===== src/rtl/serial_rx_pkg.sv =====
// Shared types for the serial word receiver: FSM state encoding and default frame width.
package serial_rx_pkg;

    typedef enum logic [2:0] {
        IDLE,
        DATA,
        PARITY,
        STOP,
        BREAK
    } rx_state_t;

    localparam int DEFAULT_WIDTH = 8;

endpackage


===== src/rtl/rx_shift_reg.sv =====
// Right-shift register that assembles an LSB-first serial stream: each new bit
// enters at the MSB so the first bit received ends up in bit 0.
module rx_shift_reg #(
    parameter int WIDTH = 8
) (
    input  logic             i_clk,
    input  logic             i_clear,
    input  logic             i_shift,
    input  logic             i_bit,
    output logic [WIDTH-1:0] o_data
);

    logic [WIDTH-1:0] r_data;

    generate
        if (WIDTH == 1) begin : g_single
            always_ff @(posedge i_clk) begin
                if (i_clear) begin
                    r_data <= '0;
                end else if (i_shift) begin
                    r_data <= i_bit;
                end
            end
        end else begin : g_multi
            always_ff @(posedge i_clk) begin
                if (i_clear) begin
                    r_data <= '0;
                end else if (i_shift) begin
                    r_data <= {i_bit, r_data[WIDTH-1:1]};
                end
            end
        end
    endgenerate

    assign o_data = r_data;

endmodule


===== src/rtl/serial_word_rx.sv =====
// Frame-level serial receiver: start bit, WIDTH data bits LSB-first, optional even
// parity, stop bit; completed words land in a one-entry valid/ready output register.
module serial_word_rx
    import serial_rx_pkg::*;
#(
    parameter int WIDTH     = DEFAULT_WIDTH,
    parameter int PARITY_EN = 1
) (
    input  logic             CLK,
    input  logic             RST,
    input  logic             SIN,
    input  logic             BIT_EN,
    output logic [WIDTH-1:0] DOUT,
    output logic             DOUT_VALID,
    input  logic             DOUT_READY,
    output logic             PERR,
    output logic             FERR,
    output logic             OVERRUN,
    output logic             BUSY
);

    localparam int            CW   = $clog2(WIDTH + 1);
    localparam logic [CW-1:0] LAST = CW'(WIDTH - 1);

    rx_state_t        r_state;
    rx_state_t        w_next;
    logic [CW-1:0]    r_count;
    logic             r_parBit;
    logic [WIDTH-1:0] w_data;
    logic             w_start;
    logic             w_shift;
    logic             w_done;
    logic             w_ferr;
    logic             w_perr;
    logic [WIDTH-1:0] r_dout;
    logic             r_valid;
    logic             r_perr;
    logic             r_ferr;
    logic             r_overrun;

    rx_shift_reg #(
        .WIDTH(WIDTH)
    ) u_shift (
        .i_clk  (CLK),
        .i_clear(RST | w_start),
        .i_shift(w_shift),
        .i_bit  (SIN),
        .o_data (w_data)
    );

    always_ff @(posedge CLK) begin
        if (RST) begin
            r_state <= IDLE;
        end else begin
            r_state <= w_next;
        end
    end

    // Every transition is gated by the bit strobe; a low line in BREAK never counts as a start.
    always_comb begin
        w_next  = r_state;
        w_start = 1'b0;
        w_shift = 1'b0;
        w_done  = 1'b0;
        w_ferr  = 1'b0;
        if (BIT_EN) begin
            case (r_state)
                IDLE: begin
                    if (!SIN) begin
                        w_next  = DATA;
                        w_start = 1'b1;
                    end
                end
                DATA: begin
                    w_shift = 1'b1;
                    if (r_count == LAST) begin
                        w_next = (PARITY_EN != 0) ? PARITY : STOP;
                    end
                end
                PARITY: w_next = STOP;
                STOP: begin
                    w_next = SIN ? IDLE : BREAK;
                    w_done = SIN;
                    w_ferr = !SIN;
                end
                BREAK: begin
                    if (SIN) begin
                        w_next = IDLE;
                    end
                end
                default: w_next = IDLE;
            endcase
        end
    end

    always_ff @(posedge CLK) begin
        if (RST || w_start) begin
            r_count <= '0;
        end else if (w_shift) begin
            r_count <= r_count + CW'(1);
        end
    end

    always_ff @(posedge CLK) begin
        if (RST) begin
            r_parBit <= 1'b0;
        end else if (BIT_EN && r_state == PARITY) begin
            r_parBit <= SIN;
        end
    end

    assign w_perr = (PARITY_EN != 0) ? (^w_data ^ r_parBit) : 1'b0;

    // A completing word may replace the held one only if that one leaves on this same edge.
    always_ff @(posedge CLK) begin
        if (RST) begin
            r_dout    <= '0;
            r_valid   <= 1'b0;
            r_perr    <= 1'b0;
            r_ferr    <= 1'b0;
            r_overrun <= 1'b0;
        end else begin
            if (w_done && (!r_valid || DOUT_READY)) begin
                r_dout  <= w_data;
                r_perr  <= w_perr;
                r_valid <= 1'b1;
            end else if (r_valid && DOUT_READY) begin
                r_valid <= 1'b0;
            end
            r_ferr    <= w_ferr;
            r_overrun <= w_done && r_valid && !DOUT_READY;
        end
    end

    assign DOUT       = r_dout;
    assign DOUT_VALID = r_valid;
    assign PERR       = r_perr;
    assign FERR       = r_ferr;
    assign OVERRUN    = r_overrun;
    assign BUSY       = (r_state != IDLE);

endmodule


===== config.mk =====
export PLATFORM = ihp-sg13g2
export DESIGN_NAME = serial_word_rx
export DESIGN_NICKNAME = d
export VERILOG_FILES = /design/src/rtl/serial_rx_pkg.sv /design/src/rtl/rx_shift_reg.sv /design/src/rtl/serial_word_rx.sv
export SDC_FILE = /design/constraint.sdc
export NUM_CORES = 1
export LEC_CHECK = 0
export BUFFER_PORTS_ARGS = -buffer_cell sg13g2_buf_2
export CORE_MARGIN = 25
export CORE_UTILIZATION = 61
export DETAILED_ROUTE_END_ITERATION = 10
export GPL_TIMING_DRIVEN = 1
export PLACE_DENSITY = 0.89
export SETUP_SLACK_MARGIN = 0.4
export SYNTH_ARGS = -nofsm -noshare
export SYNTH_HDL_FRONTEND = slang
export SYNTH_SLANG_ARGS = --single-unit

===== constraint.sdc =====
create_clock -name CLK -period 2.22 [get_ports CLK]
set_input_delay 0.444 -clock CLK [delete_from_list [all_inputs] [get_ports CLK]]
set_output_delay 0.444 -clock CLK [all_outputs]
set_load 0.01 [all_outputs]

==> results of run 1 <==
==> per-stage QoR <==
step	hold WS, ns	power (mW)	util, %	cells
2_1_floorplan	0.2930	0.7199	-	173
3_3_place_gp	0.2867	0.7296	73.75	192
3_5_place_dp	0.2917	0.7313	73.75	192
4_1_cts	0.3114	0.8618	74.95	197
5_1_grt	0.3243	0.8858	74.95	197
6_report	0.3069	0.8598	74.95	197
==> flip-flops by register name, summed over array words and instances (netlist names) <==
name / count
r_state: 3
u_shift.o_data: 8
r_count: 4
PERR: 1
FERR: 1
OVERRUN: 1
DOUT: 8
r_parBit: 1
DOUT_VALID: 1
==> routing by layer <==
metal	wire length [µm]	share of wire, %
Metal4	142	3.8
Metal5	0	0
Metal3	1582	42
Metal2	2053	54
==> cells by family (layout without fill, tap and decap cells) <==
group / after synthesis / count (layout)
compound gates: 25 / 25
xor+xnor: 11 / 11
buf+inv: 10 / 34
flops: 28 / 28
other cells: 1 / 28
simple gates: 71 / 71
==> final timing paths <==
path	depth (start not counted)	to	startpoint	slack, ns
worst max-delay path	3	BUSY	r_state[1]$_SDFFE_PP0P_	0.99
worst min-delay path	2	DOUT[7]$_SDFFE_PP0P_	DOUT[7]$_SDFFE_PP0P_	0.31
worst max register to register	6	DOUT[1]$_SDFFE_PP0P_	r_state[1]$_SDFFE_PP0P_	1.01
worst min register to register	2	DOUT[7]$_SDFFE_PP0P_	DOUT[7]$_SDFFE_PP0P_	0.31
==> final cells by class <==
cell class                      instances  area (µm²)  area share (%)
Multi-Input combinational cell        107       978.0           34.57
Clock buffer                            5       45.36           1.604
Tie cell                               28       203.2           7.184
Inverter                                6       32.66           1.155
Timing Repair Buffer                   23       197.8           6.992
Sequential cell                        28        1372           48.49
==> worst max-delay path, cell delays in order (launching register included) <==
cell,delay (ns)
dfrbpq_1,0.25
nor2_1,0.15
nand2_1,0.08
buf_2,0.09
==> Yosys cell counts (all sizes together) <==
cell type,instances
nor2b,3
or4,1
dfrbpq,28
tiehi,1
and2,2
nand4,4
xor2,2
nand2b,2
nand2,41
or2,2
or3,1
a21oi,18
nand3b,1
nand3,3
xnor2,9
nor3,3
inv,6
buf,4
o21ai,4
nor2,8
a22oi,3
==> report_power, final <==
part	switching [mW]	internal, mW
combinational	0.0258	0.0103
sequential	0.00332	0.679
clock	0.0960	0.0454
==> metrics.txt, run 1 <==
# TYPE chip_impl_metric gauge
chip_impl_metric{name="first_global_vias",unit=""} 1047
chip_impl_metric{name="floorplan.initialDensity",unit="%"} 64.33
chip_impl_metric{name="antenna_violating_nets_post_route",unit=""} 0
chip_impl_metric{name="routing_usage_on_metal3",unit="%"} 6.044
chip_impl_metric{name="groute.layer.metal4.usage",unit="%"} 0
chip_impl_metric{name="post_synth.cell_area_avg",unit="µm²"} 16.63
chip_impl_metric{name="synth.cell_area",unit="mm²"} 0.002428
chip_impl_metric{name="post_route_cells_drive_above_1_share",unit="%"} 12.69
chip_impl_info{name="synth_comb_area_leader",value="simple AND/OR/NAND/NOR gates"} 1
chip_impl_metric{name="routed_via_density",unit=""} 5.492
chip_impl_metric{name="synth.lib_cells_used.distinct",unit=""} 24
chip_impl_info{name="cp-start-kind",value="register"} 1
chip_impl_metric{name="timing.slew.headroom",unit="%"} 91.06
chip_impl_metric{name="cts-htree-levels",unit=""} 2
chip_impl_metric{name="design_area",unit="mm²"} 0.002829
chip_impl_info{name="crit_type",value="reg -> out"} 1
chip_impl_metric{name="final_tns_setup",unit="ns"} 0
chip_impl_metric{name="gp_congestion",unit=""} 0.5113
chip_impl_metric{name="synth_sequential_area_ratio",unit="%"} 56.50
chip_impl_metric{name="worst_clock_skew",unit="ns"} 0.008373
chip_impl_info{name="rsz_0062_raised_after_global_routing",value="no"} 1
chip_impl_metric{name="grt.total_usage",unit="%"} 4.351
chip_impl_metric{name="count_of_state_elements_after_synthesis",unit=""} 28
chip_impl_metric{name="cts.sink_count",unit=""} 28
chip_impl_metric{name="wl_per_cell",unit="µm"} 19.18
chip_impl_info{name="cts-root-buf",value="buf_2"} 1
chip_impl_metric{name="final.setup.worst_slack",unit="ns"} 0.9910
chip_impl_metric{name="fillerInstances",unit=""} 167
chip_impl_metric{name="vdd_drop_max",unit="µV"} 1948
chip_impl_metric{name="detailed_placer_s_ending_hpwl",unit="µm"} 3002
chip_impl_metric{name="die_height",unit="µm"} 113.1
chip_impl_metric{name="post_synth_xor_area_fraction",unit="%"} 6.577
chip_impl_metric{name="share_of_the_synthesized_area_in_compound_gates_ao_oa_aoi_oai",unit="%"} 9.562
chip_impl_metric{name="placement.cell_area",unit="mm²"} 0.002783
chip_impl_metric{name="cellPowerDensity",unit="mW/mm²"} 304.0
chip_impl_metric{name="drt_wl_total",unit="µm"} 3778
chip_impl_metric{name="firstDrtPassIters",unit=""} 4
chip_impl_info{name="hold_path.class",value="reg -> reg"} 1
chip_impl_metric{name="placement.setup.worst_slack",unit="ns"} 0.8099
chip_impl_metric{name="report.final.hold_viol_count",unit=""} 0
chip_impl_info{name="cts_tree",value="done"} 1
chip_impl_metric{name="io_buffer_count",unit=""} 17
chip_impl_metric{name="setup_viol_count_final",unit=""} 0
chip_impl_metric{name="core",unit="mm²"} 0.003774
chip_impl_metric{name="antenna_found_initial",unit=""} 0
chip_impl_metric{name="timing.max_cap.violations",unit=""} 0
chip_impl_info{name="setup.worst_path.end_class",value="output pin"} 1
chip_impl_info{name="status",value="finished clean"} 1
chip_impl_info{name="layout.cells.most_common_list",value="nand2_1 (41), dfrbpq_1 (28), tiehi (28)"} 1
chip_impl_metric{name="post_synthesis_simple_gate_area_fraction",unit="%"} 24.14
chip_impl_metric{name="design.final.nets",unit=""} 204
chip_impl_metric{name="required",unit="ns"} 1.78
chip_impl_metric{name="worst-path-max-fanout",unit=""} 7
chip_impl_info{name="synth.top_cells.by_area",value="dfrbpq_1 (57%), nand2_1 (12%), a21oi_1 (6.7%), xnor2_1 (5.4%), nor2_1 (2.4%)"} 1
chip_impl_metric{name="drv_slew",unit=""} 0
chip_impl_metric{name="total_cts_buffers",unit=""} 5
chip_impl_metric{name="netlist_instances",unit=""} 146
chip_impl_metric{name="fanout_violations",unit=""} 0
chip_impl_info{name="globalRoute.busiestLayer",value="Metal2"} 1
chip_impl_info{name="mostFrequentLayoutCell",value="nand2_1"} 1
chip_impl_metric{name="wire_length_of_the_first_global_routing_pass",unit="µm"} 6156
chip_impl_metric{name="antenna_cell_count",unit=""} 0
chip_impl_info{name="synth_largest_area_cell",value="dfrbpq_1"} 1
chip_impl_metric{name="clkSlewWorstSetupHoldPaths",unit="ns"} 0.08
chip_impl_metric{name="post_cts_resized",unit=""} 0
chip_impl_metric{name="postCtsHoldBufs",unit=""} 0
chip_impl_metric{name="worst_slew_pin_tran",unit="ns"} 0.2242
chip_impl_metric{name="metal2_usage",unit="%"} 12.12
chip_impl_metric{name="grt_start_max_net_pins",unit=""} 9
chip_impl_metric{name="worstSkewPairLatency",unit="ns"} 0.21
chip_impl_metric{name="core.rowCount",unit=""} 16
chip_impl_metric{name="area.growth.synth_to_final",unit="%"} 16.52
chip_impl_metric{name="number_of_drc_violations_after_detailed_routing",unit=""} 0
chip_impl_metric{name="gr-total-overflow",unit=""} 0
chip_impl_metric{name="dieArea",unit="mm²"} 0.01279
chip_impl_metric{name="yosys_warnings",unit=""} 1
chip_impl_metric{name="tapcell.inserted",unit=""} 0
chip_impl_metric{name="total_leakage_power",unit="nW"} 72.05
chip_impl_metric{name="io-pin-count",unit=""} 18
chip_impl_metric{name="yosys-mux-area-fraction",unit="%"} 0
chip_impl_metric{name="detail_route.iter0.violations",unit=""} 102
chip_impl_metric{name="max-clock-path-buffers",unit=""} 2
chip_impl_metric{name="clock_period_minus_worst_slack",unit="ns"} 1.229
chip_impl_metric{name="timing.final.crit_share",unit="%"} 55.36
chip_impl_metric{name="die_width",unit="µm"} 113.1
chip_impl_metric{name="max_freq",unit="MHz"} 813.7
chip_impl_metric{name="synthDominantCellAreaShare",unit="%"} 56.50
chip_impl_metric{name="route.vias.total",unit=""} 1082
chip_impl_metric{name="cts_post_setup_buffers_inserted",unit=""} 0
chip_impl_metric{name="cp.arrival",unit="ns"} 0.79
Power figures use the tool's default switching activity.
==> inputs of run 2 (changes only) <==
--- a/config.mk
+++ b/config.mk
@@ -7,10 +7,10 @@
 export LEC_CHECK = 0
 export BUFFER_PORTS_ARGS = -buffer_cell sg13g2_buf_2
 export CORE_MARGIN = 25
-export CORE_UTILIZATION = 61
+export CORE_UTILIZATION = 56
 export DETAILED_ROUTE_END_ITERATION = 10
 export GPL_TIMING_DRIVEN = 1
-export PLACE_DENSITY = 0.89
+export PLACE_DENSITY = 0.83
 export SETUP_SLACK_MARGIN = 0.4
 export SYNTH_ARGS = -nofsm -noshare
 export SYNTH_HDL_FRONTEND = slang
==> constraint.sdc (replaced) <==
create_clock -name CLK -period 1.17 [get_ports CLK]
set_input_delay 0.234 -clock CLK [delete_from_list [all_inputs] [get_ports CLK]]
set_output_delay 0.234 -clock CLK [all_outputs]
set_load 0.01 [all_outputs]
==> run 2 against run 1 <==
Register-to-register slack got worse by 0.98 ns. Via count rose by 13%. Sequential share of layout area fell by 6.0 points. Design area rose by 16%.
==> metrics.txt, run 2 (synthesis results as in run 1) <==
# TYPE chip_impl_metric gauge
chip_impl_metric{name="grt.total_usage",unit="%"} 4.270
chip_impl_metric{name="finalPower",unit="mW"} 1.658
chip_impl_metric{name="required",unit="ns"} 1.26
chip_impl_metric{name="timing.final.crit_share",unit="%"} 97.11
chip_impl_metric{name="worst_slew_pin_tran",unit="ns"} 0.2195
chip_impl_metric{name="clkSlewWorstSetupHoldPaths",unit="ns"} 0.07
chip_impl_metric{name="gp_congestion",unit=""} 0.4731
chip_impl_info{name="mostFrequentLayoutCell",value="tiehi"} 1
chip_impl_metric{name="seq_power_share",unit="%"} 78.2
chip_impl_metric{name="routed_via_density",unit=""} 5.389
chip_impl_info{name="cts_tree",value="done"} 1
chip_impl_metric{name="final_cell_count_no_fill",unit=""} 226
chip_impl_metric{name="cellPowerDensity",unit="mW/mm²"} 506.9
chip_impl_metric{name="antenna_cell_count",unit=""} 0
chip_impl_metric{name="detailed_placer_s_ending_hpwl",unit="µm"} 2847
chip_impl_metric{name="antenna_violating_nets_post_route",unit=""} 0
chip_impl_metric{name="gr-total-overflow",unit=""} 0
chip_impl_metric{name="power.combinational.fraction",unit="%"} 5.5
chip_impl_metric{name="wl_per_cell",unit="µm"} 20.16
chip_impl_metric{name="cp.arrival",unit="ns"} 1.23
chip_impl_info{name="rsz_0062_raised_after_global_routing",value="yes"} 1
chip_impl_metric{name="die_height",unit="µm"} 115.8
chip_impl_metric{name="worst-path-max-fanout",unit=""} 3
chip_impl_metric{name="wl_metal3",unit="µm"} 1628
chip_impl_metric{name="max_freq",unit="MHz"} 880.1
chip_impl_metric{name="first_global_vias",unit=""} 1133
chip_impl_metric{name="swShare",unit="%"} 14.90
chip_impl_metric{name="p_switching",unit="mW"} 0.2471
chip_impl_metric{name="total_cts_buffers",unit=""} 5
chip_impl_metric{name="number_of_drc_violations_after_detailed_routing",unit=""} 0
chip_impl_metric{name="antenna_found_initial",unit=""} 0
chip_impl_info{name="hold_path.class",value="in -> reg"} 1
chip_impl_metric{name="max-clock-path-buffers",unit=""} 2
chip_impl_metric{name="report.final.hold_viol_count",unit=""} 0
chip_impl_metric{name="drv_slew",unit=""} 0
chip_impl_info{name="cts-root-buf",value="buf_2"} 1
chip_impl_info{name="setup.worst_path.end_class",value="register"} 1
chip_impl_metric{name="io-pin-count",unit=""} 18
chip_impl_metric{name="cts.sink_count",unit=""} 28
chip_impl_metric{name="worstSkewPairLatency",unit="ns"} 0.21
chip_impl_info{name="cp-start-kind",value="register"} 1
chip_impl_metric{name="metal4RoutedLength",unit="µm"} 252
chip_impl_metric{name="grt_start_max_net_pins",unit=""} 9
chip_impl_metric{name="dieArea",unit="mm²"} 0.01342
chip_impl_metric{name="setup_viol_count_final",unit=""} 0
chip_impl_metric{name="clock_period_minus_worst_slack",unit="ns"} 1.136
chip_impl_metric{name="tapcell.inserted",unit=""} 0
chip_impl_metric{name="dp_cells",unit=""} 195
chip_impl_metric{name="internal-power",unit="mW"} 1.411
chip_impl_metric{name="route.vias.total",unit=""} 1218
chip_impl_metric{name="firstDrtPassIters",unit=""} 4
chip_impl_metric{name="total_leakage_power",unit="nW"} 82.86
chip_impl_metric{name="timing.max_cap.violations",unit=""} 0
chip_impl_info{name="status",value="finished clean"} 1
chip_impl_info{name="dr_top_layer",value="Metal4"} 1
chip_impl_metric{name="cts-htree-levels",unit=""} 2
chip_impl_metric{name="core.rowCount",unit=""} 17
chip_impl_metric{name="metal2_length",unit="µm"} 2675
chip_impl_metric{name="detail_route.iter0.violations",unit=""} 97
chip_impl_metric{name="postCtsHoldBufs",unit=""} 0
chip_impl_metric{name="worst_clock_skew",unit="ns"} 0.002065
chip_impl_metric{name="post_route_cells_drive_above_1_share",unit="%"} 30.53
chip_impl_metric{name="area.growth.synth_to_final",unit="%"} 34.75
chip_impl_metric{name="power.clock.fraction",unit="%"} 16.3
chip_impl_metric{name="wire_length_of_the_first_global_routing_pass",unit="µm"} 6660
chip_impl_info{name="layout.cells.most_common_list",value="tiehi (28), nand2_1 (27), buf_1 (27)"} 1
chip_impl_metric{name="timing.slew.headroom",unit="%"} 91.25
chip_impl_metric{name="floorplan.initialDensity",unit="%"} 57.87
chip_impl_metric{name="die_width",unit="µm"} 115.8
chip_impl_metric{name="core",unit="mm²"} 0.004195
chip_impl_metric{name="drt_wl_total",unit="µm"} 4557
chip_impl_metric{name="fanout_violations",unit=""} 0
chip_impl_metric{name="io_buffer_count",unit=""} 17
chip_impl_metric{name="vdd_drop_max",unit="µV"} 5282
chip_impl_info{name="crit_type",value="reg -> reg"} 1
chip_impl_metric{name="design.final.nets",unit=""} 233
-- run 2: changes by cell type in the layout (fill, tap and decap cells not counted), sizes merged --
cell,before,now
buf,28,57
-- run 2: layer usage --
| metal | GRT usage (%) | up-vias |
|---|---|---|
| Metal1 | - | 636 |
| Metal2 | 11.62 | 537 |
| Metal4 | 0 | 0 |
| Metal5 | 0 | - |
| Metal3 | 6.108 | 45 |
-- run 2: final timing paths --
kind	from	endpoint	slack [ns]	depth (start not counted)
worst max register to register	r_state[1]$_SDFFE_PP0P_	r_parBit$_SDFFE_PP0P_	0.03	10
worst min register to register	DOUT[7]$_SDFFE_PP0P_	DOUT[7]$_SDFFE_PP0P_	0.32	2
worst min-delay path	SIN	FERR$_SDFF_PP0_	0.20	2
worst max-delay path	r_state[1]$_SDFFE_PP0P_	r_parBit$_SDFFE_PP0P_	0.03	10
-- run 2: area by class of cell --
type | instances | area (µm²)
Sequential cell | 28 | 1392
Multi-Input combinational cell | 107 | 1083
Fill cell | 155 | 923.5
Timing Repair Buffer | 52 | 515.3
Tie cell | 28 | 203.2
Clock buffer | 5 | 45.36
Inverter | 6 | 32.66
-- run 2: repair_timing --
action | CTS | global route
gates cloned | 0 | 0
pin swaps | 8 | 26
setup buffers | 16 | 10
gates resized for setup | 14 | 34
endpoints found under the setup margin | 28 | 39
-- run 2: worst max-delay path, cell delays in order (launching register included) --
cell	delay (ns)
dfrbpq_2	0.22
nand3b_1	0.10
buf_1	0.09
buf_1	0.06
buf_1	0.06
buf_1	0.06
buf_1	0.06
buf_1	0.06
buf_1	0.07
o21ai_1	0.13
a21oi_1	0.10
-- run 2: power by group through the flow --
stage / registers [mW] / clock network [mW] / logic (mW)
2_1_floorplan: 1.32 / 0 / 0.0463
3_3_place_gp: 1.32 / 0 / 0.0654
3_5_place_dp: 1.32 / 0 / 0.0672
4_1_cts: 1.29 / 0.273 / 0.0765
5_1_grt: 1.29 / 0.299 / 0.102
6_report: 1.30 / 0.271 / 0.0914
-- run 2: through the flow --
step	cell area [µm²]	utilization, %	TNS [ns]	setup WS [ns]	hold slack, ns
3_5_place_dp	2827	67.39	0	0.04416	0.2913
3_3_place_gp	2827	67.39	0	0.06960	0.2864
4_1_cts	3028	72.19	0	0.1819	0.1900
6_report	3271	77.98	0	0.03381	0.1989
2_1_floorplan	2629	-	0	0.09997	0.2867
5_1_grt	3271	77.98	-0.03436	-0.03436	0.2018
==> inputs of run 3 (changes only) <==
--- a/config.mk
+++ b/config.mk
@@ -7,10 +7,10 @@
 export LEC_CHECK = 0
 export BUFFER_PORTS_ARGS = -buffer_cell sg13g2_buf_2
 export CORE_MARGIN = 25
-export CORE_UTILIZATION = 56
+export CORE_UTILIZATION = 61
 export DETAILED_ROUTE_END_ITERATION = 10
 export GPL_TIMING_DRIVEN = 1
-export PLACE_DENSITY = 0.83
+export PLACE_DENSITY = 0.89
 export SETUP_SLACK_MARGIN = 0.4
 export SYNTH_ARGS = -nofsm -noshare
 export SYNTH_HDL_FRONTEND = slang
==> constraint.sdc (replaced) <==
create_clock -name CLK -period 1.32 [get_ports CLK]
set_input_delay 0.264 -clock CLK [delete_from_list [all_inputs] [get_ports CLK]]
set_output_delay 0.264 -clock CLK [all_outputs]
set_load 0.01 [all_outputs]
==> run 3 against run 2 <==
Final cell count stayed put. Register-to-register slack better by 0.11 ns. Sequential cell count stayed put. Clock skew is 0.0023 ns higher. First-iteration DRC count is 89% higher. Global-route usage is 1.6 points higher. Design area is 3.5% higher. Fmax is 3.4% lower. Via count is 21% higher.
==> metrics.txt, run 3 (synthesis results as in run 1) <==
# TYPE chip_impl_metric gauge
chip_impl_metric{name="design.final.nets",unit=""} 233
chip_impl_metric{name="design_area",unit="mm²"} 0.003387
chip_impl_metric{name="cellPowerDensity",unit="mW/mm²"} 440.0
chip_impl_metric{name="max-clock-path-buffers",unit=""} 2
chip_impl_metric{name="max_freq",unit="MHz"} 850.0
chip_impl_info{name="cts_tree",value="done"} 1
chip_impl_metric{name="final.setup.worst_slack",unit="ns"} 0.1435
chip_impl_info{name="timing.critical_path.cells",value="nand3b_1 -> buf_1 -> or2_2 -> or3_1 -> or4_1 -> nand3_1"} 1
chip_impl_metric{name="io_buffer_count",unit=""} 17
chip_impl_metric{name="antenna_found_initial",unit=""} 0
chip_impl_metric{name="firstDrtPassIters",unit=""} 4
chip_impl_metric{name="antenna_violating_nets_post_route",unit=""} 0
chip_impl_metric{name="detailed_placer_s_ending_hpwl",unit="µm"} 3106
chip_impl_metric{name="clock_period_minus_worst_slack",unit="ns"} 1.176
chip_impl_metric{name="floorplan.initialDensity",unit="%"} 64.33
chip_impl_info{name="cp-start-kind",value="register"} 1
chip_impl_metric{name="die_height",unit="µm"} 113.1
chip_impl_metric{name="core.rowCount",unit=""} 16
chip_impl_metric{name="drt_wl_total",unit="µm"} 6533
chip_impl_info{name="mostFrequentLayoutCell",value="buf_2"} 1
chip_impl_metric{name="vdd_drop_max",unit="µV"} 4804
chip_impl_metric{name="timing.max_cap.violations",unit=""} 0
chip_impl_metric{name="placement.cell_area",unit="mm²"} 0.002789
chip_impl_metric{name="total_leakage_power",unit="nW"} 56.82
chip_impl_metric{name="area.growth.synth_to_final",unit="%"} 39.54
chip_impl_metric{name="required",unit="ns"} 1.41
chip_impl_metric{name="timing.final.crit_share",unit="%"} 89.13
chip_impl_metric{name="route.vias.total",unit=""} 1473
chip_impl_metric{name="hold-worst-slack",unit="ns"} 0.2456
chip_impl_metric{name="routed_via_density",unit=""} 6.518
chip_impl_metric{name="postCtsHoldBufs",unit=""} 0
chip_impl_metric{name="fanout_violations",unit=""} 0
chip_impl_metric{name="detail_route.iter0.violations",unit=""} 183
chip_impl_info{name="status",value="finished clean"} 1
chip_impl_metric{name="placement.setup.worst_slack",unit="ns"} 0.1234
chip_impl_metric{name="setup_viol_count_final",unit=""} 0
chip_impl_metric{name="die_width",unit="µm"} 113.1
chip_impl_metric{name="report.final.hold_viol_count",unit=""} 0
chip_impl_metric{name="slowest_delay",unit="ns"} 0.22
chip_impl_metric{name="worst-path-max-fanout",unit=""} 4
chip_impl_metric{name="first_global_vias",unit=""} 1205
chip_impl_metric{name="tapcell.inserted",unit=""} 0
chip_impl_info{name="rsz_0062_raised_after_global_routing",value="yes"} 1
chip_impl_info{name="hold_path.class",value="in -> reg"} 1
chip_impl_info{name="crit_type",value="reg -> reg"} 1
chip_impl_metric{name="cts.sink_count",unit=""} 28
chip_impl_info{name="cts-root-buf",value="buf_2"} 1
chip_impl_metric{name="r2r_cells",unit=""} 6
chip_impl_metric{name="worstSkewPairLatency",unit="ns"} 0.21
chip_impl_metric{name="grt.total_usage",unit="%"} 5.889
chip_impl_metric{name="number_of_drc_violations_after_detailed_routing",unit=""} 0
chip_impl_info{name="setup.worst_path.end_class",value="register"} 1
chip_impl_metric{name="timing.slew.headroom",unit="%"} 89.81
chip_impl_metric{name="dieArea",unit="mm²"} 0.01279
chip_impl_metric{name="finalPower",unit="mW"} 1.491
chip_impl_info{name="worst_path_max_delay_cell",value="dfrbpq_2"} 1
chip_impl_metric{name="reg2reg_setup_slack",unit="ns"} 0.14
chip_impl_metric{name="cts-htree-levels",unit=""} 2
chip_impl_metric{name="grt_start_max_net_pins",unit=""} 9
chip_impl_metric{name="drv_slew",unit=""} 0
chip_impl_metric{name="final_tns_setup",unit="ns"} 0
chip_impl_metric{name="wl_per_cell",unit="µm"} 28.91
chip_impl_metric{name="min_path_cells",unit=""} 2
chip_impl_metric{name="antenna_cell_count",unit=""} 0
chip_impl_metric{name="worst_slew_pin_tran",unit="ns"} 0.2556
chip_impl_metric{name="wire_length_of_the_first_global_routing_pass",unit="µm"} 8035
chip_impl_metric{name="worst_clock_skew",unit="ns"} 0.004320
chip_impl_metric{name="io-pin-count",unit=""} 18
chip_impl_metric{name="cp.arrival",unit="ns"} 1.26
chip_impl_metric{name="total_cts_buffers",unit=""} 5
chip_impl_metric{name="gr-total-overflow",unit=""} 0
chip_impl_metric{name="clkSlewWorstSetupHoldPaths",unit="ns"} 0.07
chip_impl_metric{name="post_route_cells_drive_above_1_share",unit="%"} 37.17
chip_impl_metric{name="gp_congestion",unit=""} 0.5093
chip_impl_metric{name="core",unit="mm²"} 0.003774
chip_impl_info{name="layout.cells.most_common_list",value="buf_2 (31), tiehi (28), dfrbpq_1 (25)"} 1
==> run 3: cell count changes in the layout (fill, tap and decap cells not counted), moves of 2 or more <==
| cell | before | now |
|---|---|---|
| dfrbpq_1 | 17 | 25 |
| buf_2 | 23 | 31 |
| buf_16 | 0 | 2 |
| a21oi_2 | 7 | 12 |
| nand2_1 | 27 | 22 |
| nand2_2 | 14 | 19 |
| buf_1 | 27 | 19 |
| nor2_2 | 0 | 4 |
| buf_8 | 6 | 4 |
| dfrbpq_2 | 11 | 3 |
| nor2_1 | 8 | 4 |
| a21oi_1 | 11 | 6 |
==> run 3: final timing paths <==
path,start,endpoint
setup / recovery,r_state[2]$_SDFFE_PP0P_,PERR$_SDFFE_PP0P_
hold / removal,SIN,FERR$_SDFF_PP0_
setup reg to reg,r_state[2]$_SDFFE_PP0P_,PERR$_SDFFE_PP0P_
hold reg to reg,DOUT[4]$_SDFFE_PP0P_,DOUT[4]$_SDFFE_PP0P_
==> run 3: report_power, final <==
part           internal [mW]  switching, mW
Combinational         0.0328         0.0644
Sequential              1.14        0.00670
Clock                 0.0767          0.168
Total                   1.25          0.240
==> run 3: repair_timing <==
item,in CTS,in global routing
setup buffers,20,9
gates cloned,0,0
endpoints found under the setup margin,22,27
pin swaps,8,25
gates resized for setup,14,50
==> run 3: cell type report <==
type                    instances  area [µm²]
flip-flops and latches         28        1377
multi-input cells             107        1143
repair buffers                 52       573.4
fillers                        84       386.5
tie cells                      28       203.2
clock buffers                   5       45.36
inverters                       6       45.36
==> run 3: stage by stage <==
stage | util, % | std cells
after floorplan | - | 173
after global routing | 89.76 | 226
after global placement | 73.89 | 192
final | 89.76 | 226
after detailed placement | 73.89 | 192
after CTS | 80.38 | 217
==> run 3: layer usage <==
metal	wire length (µm)	up-vias	global-route usage (%)
Metal1	-	641	-
Metal4	992	4	0
Metal5	2	-	0
Metal2	3233	691	18.35
Metal3	2304	137	6.703
==> run 3: worst max-delay path: cells and delay by family, from the launching register on <==
| kind | cells | cell delay, ns |
|---|---|---|
| buffers and inverters | 1 | 0.10 |
| AND/OR/NAND/NOR | 5 | 0.74 |
| flip-flops | 1 | 0.22 |
